[config.mk]
export PLATFORM = asap7
export DESIGN_NAME = lreport
export DESIGN_NICKNAME = d
export VERILOG_FILES = /design/src/rtl/lreport.sv
export SDC_FILE = /design/constraint.sdc
export NUM_CORES = 2
export LEC_CHECK = 0
export CAP_MARGIN = 25
export CELL_PAD_IN_SITES_DETAIL_PLACEMENT = 0
export CELL_PAD_IN_SITES_GLOBAL_PLACEMENT = 1
export CORE_ASPECT_RATIO = 1.1
export CORE_UTILIZATION = 50
export CORNER = BC
export CTS_CLUSTER_SIZE = 40
export DETAILED_ROUTE_END_ITERATION = 12
export DONT_BUFFER_PORTS = 1
export PLACE_DENSITY_LB_ADDON = 0.3
export SLEW_MARGIN = 20
export SYNTH_ARGS = -nofsm -noshare
export SYNTH_HDL_FRONTEND = slang
export SYNTH_SLANG_ARGS = --single-unit
[constraint.sdc]
# times in ps, capacitances in fF
create_clock -name clk -period 440 [get_ports clk]
set_input_delay 44 -clock clk [delete_from_list [all_inputs] [get_ports clk]]
set_output_delay 44 -clock clk [all_outputs]
set_load 1 [all_outputs]
[src/rtl/lreport.sv]
// lreport: beacon report generator and packet stream merger.
//
// The 134-bit packet stream passes through a small FIFO unchanged.
// A report request comes from the periodic timer or from an edge on
// beacon_update_master. When one is pending, an 8-word report message is
// inserted between packets. The report carries the local configuration
// and the forwarding statistics.
//
// Ports
//   clk, rst_n                 clock, asynchronous active-low reset
//   in_lr_data[133:0]          input word ([133:132] 01 head/11 body/10 tail)
//   in_lr_data_wr              input word strobe
//   in_lr_data_valid(_wr)      packet-valid flag and its strobe (on tail)
//   in_local_mac_id            report source MAC
//   in_ctrl_mac_id             report destination MAC
//   report_period              report interval in cycles, 0 = no periodic reports
//   beacon_update_master       toggles once per applied beacon update
//   time_slot_period, direction, token_bucket_para, direct_mac_addr
//                              configuration echoed in report word 5
//   out_lr_data(_wr)           output word and strobe
//   out_lr_data_valid(_wr)     output packet-valid flag and strobe
//   drop_cnt                   words dropped on FIFO full (saturating)
module lreport #(
  parameter logic [7:0]  LMID            = 8'd11,
  parameter logic [15:0] ETH_TYPE        = 16'h1662,
  parameter logic [3:0]  MSG_TYPE_REPORT = 4'he,
  parameter int          FIFO_AW         = 4
) (
  input  logic         clk,
  input  logic         rst_n,
  input  logic [133:0] in_lr_data,
  input  logic         in_lr_data_wr,
  input  logic         in_lr_data_valid,
  input  logic         in_lr_data_valid_wr,
  input  logic [47:0]  in_local_mac_id,
  input  logic [47:0]  in_ctrl_mac_id,
  input  logic [31:0]  report_period,
  input  logic         beacon_update_master,
  input  logic [31:0]  time_slot_period,
  input  logic         direction,
  input  logic [31:0]  token_bucket_para,
  input  logic [47:0]  direct_mac_addr,
  output logic [133:0] out_lr_data,
  output logic         out_lr_data_wr,
  output logic         out_lr_data_valid,
  output logic         out_lr_data_valid_wr,
  output logic [31:0]  drop_cnt
);

  localparam int DEPTH = 1 << FIFO_AW;
  localparam logic [FIFO_AW:0] FULL_CNT = {1'b1, {FIFO_AW{1'b0}}};

  typedef enum logic [1:0] {IDLE, PASS, REPORT} state_t;

  // ---------------- FIFO: {valid_wr, valid, data} ----------------
  logic [135:0]       mem [DEPTH];
  logic [FIFO_AW-1:0] wr_ptr_reg, rd_ptr_reg;
  logic [FIFO_AW:0]   count_reg;
  logic               fifo_full, fifo_empty, wr_en, pop;
  logic [135:0]       rd_word;

  assign fifo_full  = (count_reg == FULL_CNT);
  assign fifo_empty = (count_reg == '0);
  assign wr_en      = in_lr_data_wr && !fifo_full;
  assign rd_word    = mem[rd_ptr_reg];

  always_ff @(posedge clk) begin
    if (wr_en) mem[wr_ptr_reg] <= {in_lr_data_valid_wr, in_lr_data_valid, in_lr_data};
  end

  always_ff @(posedge clk or negedge rst_n) begin
    if (!rst_n) begin
      wr_ptr_reg <= '0;
      rd_ptr_reg <= '0;
      count_reg  <= '0;
      drop_cnt   <= '0;
    end else begin
      if (wr_en) wr_ptr_reg <= wr_ptr_reg + 1'b1;
      if (pop)   rd_ptr_reg <= rd_ptr_reg + 1'b1;
      case ({wr_en, pop})
        2'b10:   count_reg <= count_reg + 1'b1;
        2'b01:   count_reg <= count_reg - 1'b1;
        default: count_reg <= count_reg;
      endcase
      // The full check uses the occupancy before this cycle's pop.
      if (in_lr_data_wr && fifo_full && drop_cnt != 32'hFFFF_FFFF)
        drop_cnt <= drop_cnt + 32'd1;
    end
  end

  // ---------------- input framing ----------------
  logic head_wr, tail_wr, in_pkt_reg;
  assign head_wr = in_lr_data_wr && (in_lr_data[133:132] == 2'b01);
  assign tail_wr = in_lr_data_wr && (in_lr_data[133:132] == 2'b10);

  always_ff @(posedge clk or negedge rst_n) begin
    if (!rst_n)       in_pkt_reg <= 1'b0;
    else if (head_wr) in_pkt_reg <= 1'b1;
    else if (tail_wr) in_pkt_reg <= 1'b0;
  end

  // ---------------- report triggers ----------------
  logic [31:0] timer_reg;
  logic        timer_wrap, bum_q1_reg, bum_q2_reg, bum_edge, pending_reg;
  state_t      state_reg;
  logic        rpt_go;

  assign timer_wrap = (report_period != 32'd0) && (timer_reg >= report_period - 32'd1);
  // Compare the registered copy with its previous value, so an update
  // edge reaches report_pending two cycles after the input changes.
  assign bum_edge   = bum_q1_reg != bum_q2_reg;
  assign rpt_go     = (state_reg == IDLE) && pending_reg && fifo_empty &&
                      !in_pkt_reg && !head_wr;
  // A report only starts with an empty FIFO, so popping does not need rpt_go.
  assign pop        = !fifo_empty && (state_reg != REPORT);

  always_ff @(posedge clk or negedge rst_n) begin
    if (!rst_n) begin
      timer_reg   <= '0;
      bum_q1_reg  <= 1'b0;
      bum_q2_reg  <= 1'b0;
      pending_reg <= 1'b0;
    end else begin
      if (report_period == 32'd0 || timer_wrap) timer_reg <= '0;
      else                                      timer_reg <= timer_reg + 32'd1;
      bum_q1_reg <= beacon_update_master;
      bum_q2_reg <= bum_q1_reg;
      // A new trigger wins over the clear, so it is not lost.
      if (timer_wrap || bum_edge) pending_reg <= 1'b1;
      else if (rpt_go)            pending_reg <= 1'b0;
    end
  end

  // ---------------- output FSM ----------------
  logic [2:0]   rpt_cnt_reg;
  logic [31:0]  seq_num_reg, fwd_cnt_reg;
  logic [127:0] w1_reg, w5_reg;
  logic [133:0] rpt_word;

  always_comb begin
    rpt_word = {2'b11, 4'h0, 128'h0};
    case (rpt_cnt_reg)
      3'd1:    rpt_word = {2'b11, 4'h0, w1_reg};
      3'd5:    rpt_word = {2'b11, 4'h0, w5_reg};
      3'd7:    rpt_word = {2'b10, 4'h0, 128'h0};
      default: rpt_word = {2'b11, 4'h0, 128'h0};
    endcase
  end

  always_ff @(posedge clk or negedge rst_n) begin
    if (!rst_n) begin
      state_reg            <= IDLE;
      rpt_cnt_reg          <= '0;
      seq_num_reg          <= '0;
      fwd_cnt_reg          <= '0;
      w1_reg               <= '0;
      w5_reg               <= '0;
      out_lr_data          <= '0;
      out_lr_data_wr       <= 1'b0;
      out_lr_data_valid    <= 1'b0;
      out_lr_data_valid_wr <= 1'b0;
    end else begin
      out_lr_data          <= '0;
      out_lr_data_wr       <= 1'b0;
      out_lr_data_valid    <= 1'b0;
      out_lr_data_valid_wr <= 1'b0;
      if (state_reg == REPORT) begin
        out_lr_data    <= rpt_word;
        out_lr_data_wr <= 1'b1;
        if (rpt_cnt_reg == 3'd7) begin
          out_lr_data_valid    <= 1'b1;
          out_lr_data_valid_wr <= 1'b1;
          seq_num_reg          <= seq_num_reg + 32'd1;
          state_reg            <= IDLE;
        end else begin
          rpt_cnt_reg <= rpt_cnt_reg + 3'd1;
        end
      end else if (rpt_go) begin
        // Word 0 goes out now. Words 1 and 5 are snapshotted here so that
        // counters moving during the report do not tear the message.
        out_lr_data    <= {2'b01, 4'h0, in_ctrl_mac_id, in_local_mac_id,
                           ETH_TYPE, 4'h0, MSG_TYPE_REPORT, LMID};
        out_lr_data_wr <= 1'b1;
        w1_reg         <= {seq_num_reg, fwd_cnt_reg, report_period, drop_cnt};
        w5_reg         <= {direct_mac_addr, direction, 15'h0, token_bucket_para,
                           time_slot_period};
        rpt_cnt_reg    <= 3'd1;
        state_reg      <= REPORT;
      end else if (pop) begin
        out_lr_data          <= rd_word[133:0];
        out_lr_data_wr       <= 1'b1;
        out_lr_data_valid    <= rd_word[134];
        out_lr_data_valid_wr <= rd_word[135];
        if (rd_word[133:132] == 2'b10) begin
          fwd_cnt_reg <= fwd_cnt_reg + 32'd1;
          state_reg   <= IDLE;
        end else begin
          state_reg <= PASS;
        end
      end
    end
  end

endmodule

==> flow_metrics.tcl <==
set metrics [dict create \
    synthToLayoutAreaGrowth_pct 15.2 \
    cts_buffers 146 \
    end_kind "register" \
    multi_input_area_sq_um 848 \
    fin_nets 16700 \
    rsz0062_at_grt "no" \
    insertion_delay_ps 102 \
    row_count 233 \
    ys_seq_elements 2704 \
    cts-root-buf "BUFx16f" \
    min_path_type "input pin to register" \
    gp_congestion 0.573 \
    arrival_ps 552 \
    port_buffers 0 \
    grt_first_pass_wirelength_um 69900 \
    whs_path_depth 7 \
    grt_max_degree 144 \
    largest_register_ffs 2176 \
    wl_m4_um 5290 \
    core_area_sq_um 3610 \
    setup_viol 21 \
    required_ps 524 \
    via_count 135000 \
    drt-total-wl_um 47200 \
    die_h_um 65.2 \
    hold_end "out_lr_data[53]$_DFF_PN0_" \
    dr_wl_m3_um 23500 \
    final_common_cell "AO21x1" \
    slowest_delay_ps 56 \
    grt_pass1_vias 121000 \
    wl_per_cell_um 2.74 \
    fin_util_pct 57.9 \
    hpwlAfterDp_um 27000 \
    num_io_pins 550 \
    die-area_sq_um 3870 \
    start_util_pct 50.2 \
    hold-worst-slack_ps 18.9 \
    n_fill_cell 17100 \
    setup_slack_ps -27.9 \
    cts_max_path_buffers 4 \
    drtIter0Drc 3488 \
    r2r_cells 12 \
    max_slew_margin_pct 2.64 \
    clock-sinks 2704 \
    fmax_mhz 2140 \
    overflow 0 \
    fin_crit_ps 468 \
    worst_pin_slew_ps 312 \
    detail_route.vias_per_cell 7.85 \
    ys.flop_type "DFFHQNx1" \
    final_cells 17200 \
    crit_fanout 91 \
    violations "setup timing" \
    syn_inst 13900 \
    cts.reportedPaths.clkPinSlew_ps 20 \
    layout_common_cells "AO21x1 (2882), BUFx2 (2708), NOR2x1 (2246)" \
    crit_slowest_cell "AND2x2" \
    drive_gt1_share_pct 30.9 \
    reg2reg_to "out_lr_data[126]$_DFF_PN0_" \
    groute.usage.overall_pct 14.0 \
    fin_crit_sh_pct 106 \
    wl_m2_um 17300 \
    diodes 0 \
    synth.distinct_cells 41 \
    irDropWorstVdd_uv 11300 \
    syn_avg_cell_area_sq_um 0.131 \
    placed_area_sq_um 1810 \
    hold_viol 0 \
    status "finished with violations" \
    dr.pass1.iters 5 \
    finClkSkew_ps 11.8 \
    syn_area_sq_um 1810 \
    dp.cells 14200 \
    yosysWarnings 1 \
    drv_slew 0 \
    reg2reg_from "rd_ptr_reg[0]$_DFFE_PN0P_" \
    start_kind "register" \
    maxCapViolCount 0 \
    die_w_um 59.4 \
    cp_common_cell "BUFx2" \
    power_density_nw_per_um2 25900 \
    criticalPathCategory "register to register" \
    drc 0 \
    cp_cell_sequence "BUFx6f -> BUFx6f -> AND2x2 -> AO21x1 -> OA21x2 -> OAI21x1 -> AND3x1 -> AO21x1 -> AO221x1 -> BUFx2 -> BUFx2 -> BUFx2" \
    cts_tree "built" \
    totalPowerFinal_mw 54.2 \
    reg2reg_slack_ps -28 \
    htreeDepth 4 \
    regArea_sq_um 835 \
    ys_seq_area_share_pct 46.0 \
    async_flop_share_pct 19.5 \
    min_from "in_local_mac_id[21]" \
    fin_area_sq_um 2090 \
    antenna_left 0 \
    p_leak_nw 1250 \
]
kinds of logic after synthesis:
kind of cell	synth area share, %
AO/OA/AOI/OAI	24.5
XOR/XNOR	1.05
adder cells (fa/ha/maj)	0.0442
buffers and inverters	7.36
flip-flops	46.0
other	0.00241
AND/OR/NAND/NOR	21.0
worst max-delay path by stage:
stage                               startpoint                          end  slack (ps)
CTS                 rpt_cnt_reg[2]$_DFFE_PN0P_  seq_num_reg[31]$_DFFE_PN0P_          14
global route         rd_ptr_reg[0]$_DFFE_PN0P_  fwd_cnt_reg[31]$_DFFE_PN0P_           2
finish               rd_ptr_reg[0]$_DFFE_PN0P_   out_lr_data[126]$_DFF_PN0_         -28
detailed placement  rpt_cnt_reg[2]$_DFFE_PN0P_  seq_num_reg[31]$_DFFE_PN0P_          23
global placement    rpt_cnt_reg[1]$_DFFE_PN0P_  seq_num_reg[31]$_DFFE_PN0P_          25
floorplan           rpt_cnt_reg[2]$_DFFE_PN0P_  seq_num_reg[31]$_DFFE_PN0P_          39
final cells by class:
| class | instances | share of cell area (%) |
|---|---|---|
| clock buffer | 215 | 3.56 |
| inverter | 994 | 2.09 |
| tie | 528 | 1.11 |
| timing repair buffer | 3030 | 11.4 |
| multi-input combinational | 8960 | 40.6 |
| clock inverter | 47 | 0.309 |
| sequential | 2704 | 39.9 |
| tap | 701 | 0.978 |
metrics by stage:
| step | setup TNS (ps) | setup slack [ps] |
|---|---|---|
| after floorplan | 0 | 39.0 |
| after global placement | 0 | 24.8 |
| after detailed placement | 0 | 23.3 |
| after CTS | 0 | 13.9 |
| after global routing | 0 | 1.69 |
| final | -282 | -27.9 |
synth_stat cells (28+ instances only):
| cell | instances | area, sq um |
|---|---|---|
| BUFx2 | 1222 | 89.1 |
| XNOR2x2 | 62 | 9.94 |
| OR4x1 | 38 | 3.88 |
| OA21x2 | 367 | 37.5 |
| DFFASRHQNx1 | 528 | 200 |
| AND4x1 | 28 | 2.86 |
| NOR2x1 | 2247 | 197 |
| AOI21x1 | 111 | 12.9 |
| NAND2x1 | 801 | 70.1 |
| OAI21x1 | 172 | 20.1 |
| AO221x1 | 104 | 15.2 |
| AO21x1 | 2882 | 252 |
| OAI22x1 | 94 | 13.7 |
| AND3x1 | 296 | 25.9 |
| AND2x2 | 466 | 40.8 |
| XOR2x2 | 57 | 9.14 |
| INVx1 | 994 | 43.5 |
| OA211x2 | 734 | 85.6 |
| OR2x2 | 51 | 4.46 |
| DFFHQNx1 | 2176 | 635 |
| OR3x1 | 355 | 31.1 |
critical path: cells and delay by family (launching register included):
family,cells,cell delay [ps]
buf+inv,5,102
compound gates,5,85
simple gates,2,77
flops,1,49
timing repair:
item | 4_1_cts | 5_1_grt
gates resized for setup | 0 | 10
hold buffers | 2687 | 0
hold endpoints to repair | 2632 | 0
setup buffers | 0 | 0
setup endpoints to repair | 0 | 6
power by group:
part           total (mW)  switching (mW)  leakage, nW  internal (mW)
Sequential           20.6            3.34          395           17.3
Clock                8.56            3.47         79.7           5.09
Combinational        25.0            10.9          780           14.1
Total                54.2            17.7         1250           36.5
per-layer routing:
layer  global-route usage (%)  up-vias  part of all wire, %
M1                          -    50500                    -
M5                       2.02        2                  2.3
M4                       3.30      883                   11
M7                          0        -                    0
M2                       33.0    74400                   37
M3                       29.9     9026                   50
M6                          0        0               0.0064
Note: power is estimated with default switching activity, not from simulation.
